**config.mk**
```make
export PLATFORM = ihp-sg13g2
export DESIGN_NAME = pc_unit
export DESIGN_NICKNAME = d
export VERILOG_FILES = /design/src/rtl/pc_unit.sv
export SDC_FILE = /design/constraint.sdc
export NUM_CORES = 1
export LEC_CHECK = 0
export BUFFER_PORTS_ARGS = -buffer_cell sg13g2_buf_2
export CELL_PAD_IN_SITES_DETAIL_PLACEMENT = 1
export CELL_PAD_IN_SITES_GLOBAL_PLACEMENT = 1
export CORE_MARGIN = 24
export CORE_UTILIZATION = 30
export CTS_BUF_LIST = sg13g2_buf_4
export DETAILED_ROUTE_END_ITERATION = 7
export HOLD_SLACK_MARGIN = 0.08
export PLACE_DENSITY = 0.64
export SETUP_SLACK_MARGIN = 0.3
export SLEW_MARGIN = 15
export SYNTH_ARGS = -nofsm -noshare
export SYNTH_HDL_FRONTEND = slang
export SYNTH_SLANG_ARGS = --single-unit
```
**constraint.sdc**
```tcl
create_clock -name clk_i -period 4.4 [get_ports clk_i]
set_input_delay 0 -clock clk_i [delete_from_list [all_inputs] [get_ports clk_i]]
set_output_delay 0 -clock clk_i [all_outputs]
set_load 0.005 [all_outputs]
```
**src/rtl/pc_unit.sv**
```systemverilog
`default_nettype none
// ============================================================================
// Module   : pc_unit
// Brief    : RV32I fetch-stage program counter with stall, redirect, trap, halt
// Revision : 1.0
// ============================================================================
module pc_unit #(
    parameter int          XLEN         = 32,
    parameter logic [31:0] RESET_VECTOR = 32'h0000_0000,
    parameter logic [31:0] TRAP_VECTOR  = 32'h0000_0100,
    parameter int          IALIGN       = 4
) (
    input  logic            clk_i,
    input  logic            reset_i,
    input  logic            stall_i,
    input  logic            fetch_ready_i,
    input  logic            redirect_valid_i,
    input  logic [XLEN-1:0] redirect_target_i,
    input  logic            trap_valid_i,
    output logic [XLEN-1:0] pc_o,
    output logic [XLEN-1:0] pc_plus_o,
    output logic            fetch_valid_o,
    output logic            flush_o,
    output logic            misaligned_o,
    output logic [XLEN-1:0] misaligned_addr_o,
    output logic [31:0]     fetch_count_o
);

    typedef enum logic [1:0] {
        ST_BOOT = 2'd0,
        ST_RUN  = 2'd1,
        ST_HALT = 2'd2
    } state_t;

    localparam logic [XLEN-1:0] C_RESET_PC   = XLEN'(RESET_VECTOR);
    localparam logic [XLEN-1:0] C_TRAP_PC    = XLEN'(TRAP_VECTOR);
    localparam logic [XLEN-1:0] C_STEP       = XLEN'(IALIGN);
    localparam logic [XLEN-1:0] C_ALIGN_MASK = XLEN'(IALIGN - 1);

    state_t          state_q, state_d;
    logic [XLEN-1:0] pc_q, pc_d;
    logic            flush_q, flush_d;
    logic            mis_q, mis_d;
    logic [XLEN-1:0] mis_addr_q, mis_addr_d;
    logic [31:0]     count_q, count_d;

    logic [XLEN-1:0] w_pc_plus;
    logic            w_run;
    logic            w_accept;
    logic            w_target_misaligned;

    assign w_pc_plus           = pc_q + C_STEP;
    assign w_run               = (state_q == ST_RUN);
    assign w_accept            = w_run && fetch_ready_i && !stall_i;
    assign w_target_misaligned = |(redirect_target_i & C_ALIGN_MASK);

    always_comb begin
        state_d    = state_q;
        pc_d       = pc_q;
        flush_d    = 1'b0;
        mis_d      = mis_q;
        mis_addr_d = mis_addr_q;
        count_d    = count_q;

        case (state_q)
            ST_BOOT: begin
                state_d = ST_RUN;
            end

            ST_RUN: begin
                // The fetch presented this cycle counts even if it is abandoned
                if (w_accept) begin
                    count_d = count_q + 32'd1;
                end
                if (trap_valid_i) begin
                    pc_d    = C_TRAP_PC;
                    flush_d = 1'b1;
                end else if (redirect_valid_i) begin
                    flush_d = 1'b1;
                    if (w_target_misaligned) begin
                        state_d    = ST_HALT;
                        mis_d      = 1'b1;
                        mis_addr_d = redirect_target_i;
                    end else begin
                        pc_d = redirect_target_i;
                    end
                end else if (!stall_i && fetch_ready_i) begin
                    pc_d = w_pc_plus;
                end
            end

            ST_HALT: begin
                if (trap_valid_i) begin
                    pc_d    = C_TRAP_PC;
                    mis_d   = 1'b0;
                    flush_d = 1'b1;
                    state_d = ST_RUN;
                end
            end

            default: begin
                state_d = ST_BOOT;
            end
        endcase
    end

    always_ff @(posedge clk_i or posedge reset_i) begin
        if (reset_i) begin
            state_q    <= ST_BOOT;
            pc_q       <= C_RESET_PC;
            flush_q    <= 1'b0;
            mis_q      <= 1'b0;
            mis_addr_q <= '0;
            count_q    <= 32'd0;
        end else begin
            state_q    <= state_d;
            pc_q       <= pc_d;
            flush_q    <= flush_d;
            mis_q      <= mis_d;
            mis_addr_q <= mis_addr_d;
            count_q    <= count_d;
        end
    end

    assign pc_o              = pc_q;
    assign pc_plus_o         = w_pc_plus;
    assign fetch_valid_o     = w_run;
    assign flush_o           = flush_q;
    assign misaligned_o      = mis_q;
    assign misaligned_addr_o = mis_addr_q;
    assign fetch_count_o     = count_q;

endmodule
`default_nettype wire

```
# After elaboration in Yosys (flattened, before gate mapping)
# Index checks and enable logic that the tools add are counted.
# classes
addsub,2
n_mux,20
bitwise,1
n_reduce_logical,12
n_eq_ne,8
# op_table
cell,count
$mux 32,5
$pmux 32 s2,1
$add 32x1->32 const B,1
$add 32x3->32 const B,1
$reduce_and 4->1,3
$mux 2,4
$mux 1,7
$ne 2x2->1 const B,3
$pmux 2 s3,1
$reduce_and 5->1,1
$ne 4x3->1 const B,1
$ne 4x4->1 const B,1
$pmux 1 s2,2
$logic_and 1x1->1,3
$eq 2x1->1 const B,1
$eq 2x2->1 const B,1
$logic_not 2->1,1
$ne 2x1->1 const B,1
$reduce_and 2->1,1
$reduce_bool 2->1,1
$reduce_or 2->1,1
$logic_not 1->1,1
$not 1->1,1
# totals
register_bits,100
inputBits,38
word_cells,49

# Logic depth before layout (Yosys ltp)
# Gate-level depths: netlist (run 1).
# depth
word_depth,6
mapped_depth,8
depth_no_buf,6

# Least setup slack after synthesis (run 1)
# Ideal clock, no wire load.
# synth_timing
kind,reg-to-reg
startpoint,reg state_q[1]
endpoint,"reg count_q[31], in the netlist fetch_count_o[31]"
setup_ps,122
arrival_time_ps,1173
path_slack_ps,3105
stages_incl_launch_ff,8
path_buffers,2
synth_period_minus_slack_ps,1295
t_required_ps,4278
cell_sequence,dfrbpq_1 > nand2b_1 > buf_4 > or4_1 > buf_4 > nor4_2 > nand4_1 > xnor2_1
# synth_via
elab_chain_len,4
# synth_rtl
element,line,text
"start, declared",40,"state_t state_q, state_d;"
"start signal, assigned",116,state_q <= state_d;
$eq 2x1->1 (*),"53, 65",
$logic_and 1x1->1 (2 in series),54,assign w_accept = w_run && fetch_ready_i && !stall_i;
$reduce_and 2->1 (no line) (*),--,
"end signal, assigned",121,count_q <= count_d;
"end, declared",45,"logic [31:0] count_q, count_d;"
# Every way passes the cells marked *; elsewhere a longest branch is shown, timed or not.
# A chain may end at the register's enable or synchronous reset.

# Worst setup path after layout (run 1)
# layout_timing
startpoint,"reg pc_q[4], in the netlist pc_o[4]"
endpoint,out pc_plus_o[22]
# layout_via
elab_chain_len,1
# layout_rtl
element,line,text
"start, declared",41,"logic [XLEN-1:0] pc_q, pc_d;"
"start signal, assigned",117,pc_q <= pc_d;
$add 32x3->32,52,assign w_pc_plus = pc_q + C_STEP;
"end, declared",21,"output logic [XLEN-1:0] pc_plus_o,"
# No other way between the ends.

==> metrics.csv, run 1 <==
metric;value;unit
syn_nets;580;
drtIter0Drc;227;
yosys_register_bits;100;
synth_top_area_cell;dfrbpq_1;
wl_per_cell;35.9;um
synth_comb_area_leader;simple AND/OR/NAND/NOR gates;
antenna_found_initial;0;
n_antenna_cell;0;
die_area;51600;um2
slew-limit-headroom;0.799;
timing.hold.ws;0.123;ns
port_buffers;168;
initial_core_util;0.310;
clk_latency;0.32;ns
finalNetCount;801;
n_tap_cell;0;
violations;max-fanout violations;
worstPathArrival;2.18;ns
globalRouteOverflowTotal;0;
ys_top_cells_by_area;dfrbpq_1 (51%), xnor2_1 (6.8%), mux2_1 (5.6%), o21ai_1 (3.1%), a22oi_1 (2.7%);
ys.flop_type;dfrbpq_1;
fin_worst_skew;0.0126;ns
grt_pass1_wl;40.9;mm
die-height;227;um
fmax;0.458;GHz
cts_buffers;17;
vias;4809;
final_hold_viol_count;0;
cts_setup_buffers;0;
drv_fanout;1;
cts_tree;done;
die_x;227;um
grt_max_degree;17;
postLayoutCoreUtil;0.384;
powerDensity;202;nW/um2
synth_mux_area_frac;0.0565;
layout_commonest_cell;buf_2;
drive_gt1_frac;0.248;
syn_inst;542;
post_synth.cell_area_avg;17.8;um2
h-tree-depth;4;
yosysUniqueCellTypes;32;
cp_max_fo;8;
ios;169;
place_hpwl;22.1;mm
yosysSeqAreaShare;0.508;
synth.cell_area;9640;um2
grtUsageTotal;0.0713;
synthXorXnorAreaFrac;0.0919;
outcome;finished with violations;
clock_sinks;100;
synth_top_area_share;0.508;
routed_wl;27.7;mm
post-route-period-util;0.496;
drv_cap;0;
first_global_vias;5220;
crit_type;reg -> out;
period_minus_slack;2.18;ns
fin_tns_setup;0;ns
root_buffer;buf_4;
rsz0062_at_grt;no;
post_cts_resize_count;0;
crit_path_start_kind;register;
drt_first_pass_iters;6;
yosysWarningCount;1;
cts.clk_slew.worst_paths;0.05;ns
startpoint;pc_o[4];
rr_startpoint;pc_o[4];
clk_path_buf_depth;2;
synth-compound-area-share;0.104;
min_path_type;in -> reg;
ir_worst_vdd;2.13;mV
row_count;46;
setup_viol;0;
ant_nets;0;
fillers;2196;
synth_simple_gate_area_share;0.182;
place.gp.congestion;0.554;
min-delay-start;redirect_valid_i;
worstSetupEndpointType;output port;
syn2layout_area_growth;24.1;%
p_leak;1.20;uW
critPathRequiredTime;4.40;ns
drc_errors;0;
vias_per_cell;6.22;
final_cell_mix;buf_2 (168), dfrbpq_1 (100), xnor2_1 (45), buf_1 (42), dlygate4sd3_1 (37);
worstMarginPinSlew;0.505;ns
finalMaxSlewViolations;0;
core;31100;um2
[cells in the mapped netlist, types with 2 or more instances]
master,count
dfrbpq_1,100
or2_1,5
nor3_1,12
nand2_1,35
nor3_2,2
a221oi_1,12
a22oi_1,24
buf_8,3
buf_4,3
and3_1,6
nand3_1,21
xnor2_1,45
and2_1,17
a21oi_1,18
a21o_1,8
nor2_1,34
nand2b_1,6
mux2_1,30
buf_2,15
o21ai_1,33
nor4_2,2
or4_1,3
nor2_2,2
inv_1,24
nand4_1,22
nor4_1,2
xor2_1,16
and4_1,10
nor2b_1,6
buf_1,24
[per-layer routing]
layer	global-route usage	wire length [um]
Metal5	0	28
Metal2	0.182	15500
Metal3	0.111	11900
Metal4	0	284
[sequential cells by signal (all words and copies together), names as in the netlist]
signal             flops
flush_o                1
misaligned_o           1
pc_o                  32
fetch_count_o         32
misaligned_addr_o     32
state_q                2
[critical path, cell delays in order, from the launching register on]
cell      delay (ns)
dfrbpq_1        0.27
nand4_1         0.47
nor3_2          0.36
buf_1           0.25
and2_1          0.18
nand2_1         0.13
xnor2_1         0.12
buf_2           0.09
[power breakdown]
group | internal (uW) | switching, uW
Combinational | 253 | 231
Clock | 150 | 221
Sequential | 1450 | 103
Total | 1850 | 556
[final timing paths]
path | cells past startpoint | slack [ns] | end
worst max-delay path | 7 | 2.22 | pc_plus_o[22]
worst min-delay path | 4 | 0.12 | pc_o[27]
worst max register to register | 6 | 2.46 | pc_o[22]
worst min register to register | 1 | 0.29 | fetch_count_o[31]
max in group asynchronous | 5 | 3.65 | pc_o[25]
min in group asynchronous | 3 | 0.16 | fetch_count_o[22]
[cells by family after synthesis]
family	Yosys count
xor+xnor	61
mux	30
compound gates	95
flops	100
buf+inv	69
simple gates	187
[final cells by class]
class	instances	area (um2)	share of cell area
flip-flops and latches	100	4900	0.410
multi-input cells	373	4190	0.350
inverters	24	131	0.0109
clock buffers	17	247	0.0206
clock inverters	12	65.3	0.00546
repair buffers	247	2430	0.203
[per-stage QoR]
stage          setup WS, ns  power, uW  cell area [um2]  instances
2_1_floorplan          2.47       1770             9640        542
3_3_place_gp           2.59       2030            11000        707
3_5_place_dp           2.48       2050            11000        707
4_1_cts                2.19       2440            12000        773
5_1_grt                2.00       2530            12000        773
6_report               2.22       2410            12000        773
[what timing repair did]
action	in CTS	in global routing
hold buffers	37	0
endpoints found under the hold margin	66	0
setup endpoints to repair	0	0
Power figures use the tool's default switching activity.
==> inputs of run 2 (changes only) <==
==> constraint.sdc (replaced) <==
create_clock -name clk_i -period 2.05 [get_ports clk_i]
set_input_delay 0 -clock clk_i [delete_from_list [all_inputs] [get_ports clk_i]]
set_output_delay 0 -clock clk_i [all_outputs]
set_load 0.005 [all_outputs]
==> metrics.csv, run 2 (same netlist as run 1, synthesis figures left out) <==
metric;value;unit;change
outcome;finished with violations;;unchanged
fmax;0.622;GHz;
globalRouteOverflowTotal;0;;unchanged
finalNetCount;844;;was 801
cp_max_fo;7;;was 8
fin_tns_setup;0;ns;unchanged
vias_per_cell;6.11;;was 6.22
n_tap_cell;0;;unchanged
h-tree-depth;4;;unchanged
port_buffers;168;;unchanged
clk_latency;0.31;ns;was 0.32 ns
worstSetupEndpointType;output port;;unchanged
grtUsageTotal;0.0710;;was 0.0713
place.gp.congestion;0.560;;was 0.554
place_hpwl;22.2;mm;was 22.1 mm
slew-limit-headroom;0.864;;was 0.799
final_cell_mix;buf_2 (173), dfrbpq_1 (92), buf_1 (76), xnor2_1 (45), dlygate4sd3_1 (38);;was buf_2 (168), dfrbpq_1 (100), xnor2_1 (45), buf_1 (42), dlygate4sd3_1 (37)
crit_path_frequent_cell;buf_2;;
fin_area;12300;um2;was 12000 um2
grt_max_degree;17;;unchanged
cts_tree;done;;unchanged
clk_path_buf_depth;2;;unchanged
die_area;51600;um2;unchanged
drtIter0Drc;192;;was 227
clock_sinks;100;;unchanged
critPathMaxStageDelay;0.23;ns;was 0.47 ns
initial_core_util;0.310;;unchanged
slowest_stage;dfrbpq_2;;was nand4_1
power;5220;uW;was 2410 uW
rsz0062_at_grt;no;;unchanged
final_hold_viol_count;0;;unchanged
multi_input_area;4190;um2;about the same
setup_viol;0;;unchanged
worstMarginPinSlew;0.342;ns;was 0.505 ns
ant_nets;0;;unchanged
violations;max-fanout violations;;unchanged
crit_path_start_kind;register;;unchanged
drc_errors;0;;unchanged
critPathBufInv;4;;was 2
first_global_vias;5262;;was 5220
row_count;46;;unchanged
syn2layout_area_growth;27.9;%;was 24.1%
critPathRequiredTime;2.05;ns;was 4.40 ns
antenna_found_initial;0;;unchanged
drive_gt1_frac;0.257;;was 0.248
grt_pass1_wl;40.8;mm;was 40.9 mm
cp_cell_sequence;nand4_1 > buf_4 > buf_1 > nor4_2 > buf_2 > and3_1 > nand3_1 > xnor2_1 > buf_2;;was nand4_1 > nor3_2 > buf_1 > and2_1 > nand2_1 > xnor2_1 > buf_2
post-place-ws;0.275;ns;was 2.48 ns
ios;169;;unchanged
critPathTopFamily;simple AND/OR/NAND/NOR gates;;unchanged
period_minus_slack;1.61;ns;
die_x;227;um;unchanged
finalMaxSlewViolations;0;;unchanged
layout_commonest_cell;buf_2;;unchanged
drv_fanout;1;;unchanged
postLayoutCoreUtil;0.396;;was 0.384
worstPathArrival;1.61;ns;was 2.18 ns
routed_wl;28.1;mm;was 27.7 mm
min_path_type;in -> reg;;unchanged
drv_cap;0;;unchanged
vias;4983;;was 4809
cts.clk_slew.worst_paths;0.05;ns;about the same
cts_buffers;17;;unchanged
post-route-period-util;0.785;;
root_buffer;buf_4;;unchanged
crit_type;reg -> out;;unchanged
fin_worst_skew;0.00686;ns;was 0.0126 ns
ir_worst_vdd;2.98;mV;was 2.13 mV
placed_cell_area;11100;um2;was 11000 um2
regArea;4910;um2;was 4900 um2
powerDensity;423;nW/um2;was 202 nW/um2
drt_first_pass_iters;4;;was 6
core;31100;um2;unchanged
p_leak;1.17;uW;was 1.20 uW
fin_ws;0.441;ns;was 2.22 ns
die-height;227;um;unchanged
n_antenna_cell;0;;unchanged
fillers;2214;;was 2196
wl_per_cell;34.4;um;was 35.9 um
## run 2: report_power, final
group | switching [uW] | internal [uW]
clock | 463 | 322
combinational | 526 | 574
sequential | 209 | 3120
## run 2: repair_timing
| action | in CTS | in global routing |
|---|---|---|
| endpoints found under the hold margin | 67 | 0 |
| setup endpoints to repair | 22 | 14 |
| hold buffers | 38 | 0 |
| gates resized for setup | 0 | 11 |
| pin swaps | 5 | 5 |
| setup buffers | 9 | 23 |
## run 2: per-layer routing
layer | global-route usage | vias up | routed length, um
Metal1 | - | 2502 | -
Metal2 | 0.182 | 2403 | 15400
Metal3 | 0.110 | 78 | 12000
Metal4 | 0 | 0 | 695
Metal5 | 0 | - | 0
## run 2: layout make-up
class / count / share of cell area
Multi-Input combinational cell: 373 / 0.340
Inverter: 24 / 0.0107
Timing Repair Buffer: 290 / 0.226
Sequential cell: 100 / 0.398
Clock buffer: 17 / 0.0200
Clock inverter: 12 / 0.00530
## run 2: stage by stage
step / hold WS (ns) / instances
floorplan: 0.104 / 542
global placement: 0.190 / 717
detailed placement: 0.186 / 717
CTS: 0.0817 / 793
global route: 0.0881 / 816
finish: 0.135 / 816
## run 2: worst paths after layout
| path | startpoint | to | slack (ns) | cells past startpoint |
|---|---|---|---|---|
| worst max-delay path | pc_o[6] | pc_plus_o[25] | 0.44 | 9 |
| min in group asynchronous | reset_i | pc_o[30] | 0.35 | 3 |
| worst max register to register | state_q[1] | pc_o[26] | 0.53 | 8 |
| worst min-delay path | fetch_ready_i | pc_o[19] | 0.13 | 5 |
| worst min register to register | fetch_count_o[31] | fetch_count_o[31] | 0.29 | 1 |
| max in group asynchronous | reset_i | pc_o[20] | 0.96 | 6 |
## run 2: worst register-to-register path, delay by kind of cell (launching register included)
family | cells | stage delay [ns]
simple gates | 1 | 0.11
compound gates | 4 | 0.53
buf+inv | 3 | 0.56
flops | 1 | 0.23
==> inputs of run 3 (changes only) <==
--- a/config.mk
+++ b/config.mk
@@ -5,6 +5,7 @@
 export SDC_FILE = /design/constraint.sdc
 export NUM_CORES = 1
 export LEC_CHECK = 0
+export ABC_AREA = 1
 export BUFFER_PORTS_ARGS = -buffer_cell sg13g2_buf_2
 export CELL_PAD_IN_SITES_DETAIL_PLACEMENT = 1
 export CELL_PAD_IN_SITES_GLOBAL_PLACEMENT = 1
@@ -13,7 +14,7 @@
 export CTS_BUF_LIST = sg13g2_buf_4
 export DETAILED_ROUTE_END_ITERATION = 7
 export HOLD_SLACK_MARGIN = 0.08
-export PLACE_DENSITY = 0.64
+export PLACE_DENSITY = 0.68
 export SETUP_SLACK_MARGIN = 0.3
 export SLEW_MARGIN = 15
 export SYNTH_ARGS = -nofsm -noshare
==> constraint.sdc (replaced) <==
create_clock -name clk_i -period 1.4 [get_ports clk_i]
set_input_delay 0 -clock clk_i [delete_from_list [all_inputs] [get_ports clk_i]]
set_output_delay 0 -clock clk_i [all_outputs]
set_load 0.005 [all_outputs]
==> metrics.csv, run 3 <==
metric;value;unit;change
post_synth.cell_area_avg;18.0;um2;was 17.8 um2
yosys-top-cells-count;dfrbpq_1 (100), inv_1 (58), nand2_1 (55), xnor2_1 (39), nor2_1 (34);;was dfrbpq_1 (100), xnor2_1 (45), nand2_1 (35), nor2_1 (34), o21ai_1 (33)
cp_max_fo;2;;was 7
port_buffers;168;;unchanged
critPathRequiredTime;1.58;ns;was 2.05 ns
metal4_usage;0.00351;;was 0
syn_nets;516;;was 580
die-height;217;um;was 227 um
yosys_register_bits;100;;unchanged
setup_viol;69;;was 0
worstSetupEndpointType;register;;was output port
cts_buffers;17;;unchanged
post-route-period-util;1.75;;
place_hpwl;19.8;mm;was 22.2 mm
syn2layout_area_growth;66.5;%;was 27.9%
h-tree-depth;4;;unchanged
fillers;1960;;was 2214
drc_errors;0;;unchanged
finalMaxSlewViolations;0;;unchanged
core;28200;um2;was 31100 um2
n_tap_cell;0;;unchanged
place.gp.congestion;0.558;;was 0.560
globalRouteOverflowTotal;0;;unchanged
drt_first_pass_iters;6;;was 4
crit_path_start_kind;register;;unchanged
synth_top_area_cell;dfrbpq_1;;unchanged
drtIter0Drc;312;;was 192
vias;5250;;was 4983
synth_simple_gate_area_share;0.144;;was 0.182
violations;max-fanout violations, negative setup slack;;was max-fanout violations
synth_top_area_share;0.569;;was 0.508
layout_commonest_cell;buf_2;;unchanged
synth_comb_area_leader;simple AND/OR/NAND/NOR gates;;unchanged
vias_per_cell;5.29;;was 6.11
final_hold_viol_count;0;;unchanged
drv_cap;0;;unchanged
final_cell_mix;buf_2 (222), buf_1 (209), dfrbpq_1 (94), inv_1 (59), xnor2_1 (39);;was buf_2 (173), dfrbpq_1 (92), buf_1 (76), xnor2_1 (45), dlygate4sd3_1 (38)
finalNetCount;1020;;was 844
ys.flop_type;dfrbpq_1;;unchanged
critPathMaxStageDelay;0.20;ns;was 0.23 ns
grt-busiest-layer;Metal2;;unchanged
crit_path_frequent_cell;buf_1;;was buf_2
ir_worst_vdd;16.3;mV;was 2.98 mV
yosysUniqueCellTypes;28;;was 32
cts.clk_slew.worst_paths;0.05;ns;about the same
clk_latency;0.31;ns;about the same
slew-limit-headroom;0.890;;was 0.864
fin_area;14300;um2;was 12300 um2
wl_per_cell;29.6;um;was 34.4 um
grt_max_degree;17;;unchanged
n_antenna_cell;0;;unchanged
row_count;44;;was 46
reg2reg_setup_slack;-1.05;ns;was 0.53 ns
r2r-end;fetch_count_o[9];;was pc_o[26]
placed_cell_area;11200;um2;was 11100 um2
root_buffer;buf_4;;unchanged
ys_top_cells_by_area;dfrbpq_1 (57%), xnor2_1 (6.6%), mux2_1 (6.5%), nand2_1 (4.6%), inv_1 (3.7%);;was dfrbpq_1 (51%), xnor2_1 (6.8%), mux2_1 (5.6%), o21ai_1 (3.1%), a22oi_1 (2.7%)
period_minus_slack;2.45;ns;
synth_mux_area_frac;0.0653;;was 0.0565
grt.metal2_usage;0.216;;was 0.182
p_leak;0.874;uW;was 1.17 uW
startpoint;fetch_count_o[2];;was pc_o[6]
endpoint;fetch_count_o[9];;was pc_plus_o[25]
min-delay-start;stall_i;;was fetch_ready_i
worstMarginPinSlew;0.275;ns;was 0.342 ns
slowest_stage;dfrbpq_1;;was dfrbpq_2
cts_tree;done;;unchanged
outcome;finished with violations;;unchanged
fmax;0.409;GHz;
clock_sinks;100;;unchanged
worstPathArrival;2.62;ns;was 1.61 ns
fin_ws;-1.05;ns;was 0.441 ns
grt_pass1_wl;42.1;mm;was 40.8 mm
drive_gt1_frac;0.387;;was 0.257
powerDensity;845;nW/um2;was 423 nW/um2
die_x;217;um;was 227 um
clk_path_buf_depth;2;;unchanged
fin_worst_skew;0.00835;ns;was 0.00686 ns
rr_startpoint;fetch_count_o[2];;was state_q[1]
ios;169;;unchanged
yosysWarningCount;1;;unchanged
initial_core_util;0.306;;was 0.310
ant_nets;0;;unchanged
antenna_found_initial;0;;unchanged
use_metal3;0.111;;was 0.110
crit_type;reg -> reg;;was reg -> out
grtUsageTotal;0.0794;;was 0.0710
first_global_vias;5454;;was 5262
worst_r2r_path_depth;28;;was 8
drv_fanout;1;;unchanged
synth_most_common_cell;dfrbpq_1;;unchanged
syn_inst;478;;was 542
yosysSeqAreaShare;0.569;;was 0.508
rsz0062_at_grt;yes;;was no
synth-compound-area-share;0.0902;;was 0.104
synthXorXnorAreaFrac;0.0725;;was 0.0919
min_path_type;in -> reg;;unchanged
routed_wl;29.4;mm;was 28.1 mm
fin_tns_setup;-34.60;ns;was 0 ns
synth.cell_area;8610;um2;was 9640 um2
die_area;47300;um2;was 51600 um2
## run 3: what timing repair did
action,CTS,global route
setup buffers,126,34
gates resized for setup,91,93
hold endpoints to repair,66,4
hold buffers,35,1
setup endpoints to repair,117,125
pin swaps,21,31
## run 3: kinds of logic (layout without fill, tap and decap cells)
family | count (synthesis) | count (layout)
AOI/OAI and AO/OA | 79 | 79
buffers and inverters | 80 | 594
and+or+nand+nor | 145 | 145
DFF | 100 | 100
xor gates and xnor gates | 43 | 43
muxes | 31 | 31
## run 3: stage by stage
| step | power (uW) | hold slack (ns) | utilization | std cells | setup slack, ns |
|---|---|---|---|---|---|
| after global placement | 9270 | 0.190 | 0.397 | 767 | -0.657 |
| final | 12100 | 0.144 | 0.509 | 992 | -1.05 |
| after CTS | 11700 | 0.0843 | 0.483 | 957 | -0.986 |
| after global routing | 12800 | 0.127 | 0.509 | 992 | -1.26 |
| after floorplan | 7450 | 0.0789 | - | 478 | -0.850 |
| after detailed placement | 9410 | 0.198 | 0.397 | 767 | -0.735 |
## run 3: how the worst min path moves through the flow
stage               cells past startpoint                    to
finish                                  7     fetch_count_o[19]
global route                            7     fetch_count_o[12]
CTS                                     3              pc_o[14]
detailed placement                      3  misaligned_addr_o[8]
global placement                        2            state_q[1]
floorplan                               1          misaligned_o
## run 3: where the power goes
| part | internal (uW) | switching, uW | total (uW) |
|---|---|---|---|
| Sequential | 5170 | 371 | 5540 |
| Clock | 471 | 687 | 1160 |
| Combinational | 3080 | 2340 | 5430 |
| Total | 8720 | 3400 | 12100 |
## run 3: per-layer routing
layer	routed length [um]	part of all wire	vias up
Metal1	-	-	2688
Metal2	17100	0.58	2429
Metal3	11200	0.38	131
Metal4	993	0.034	2
Metal5	3	0.00010	-
## run 3: area by class of cell
| class | count | area, um2 | share of cell area |
|---|---|---|---|
| inverter | 59 | 361 | 0.0252 |
| clock buffer | 17 | 247 | 0.0172 |
| sequential | 100 | 4910 | 0.342 |
| timing repair buffer | 506 | 5260 | 0.367 |
| clock inverter | 12 | 65.3 | 0.00455 |
| multi-input combinational | 298 | 3500 | 0.244 |
## run 3: critical path, delay by kind of cell, from the launching register on
kind,cells,cell delay (ns)
buffers and inverters,22,1.59
AND/OR/NAND/NOR,5,0.42
flip-flops,1,0.20
XOR/XNOR,1,0.12
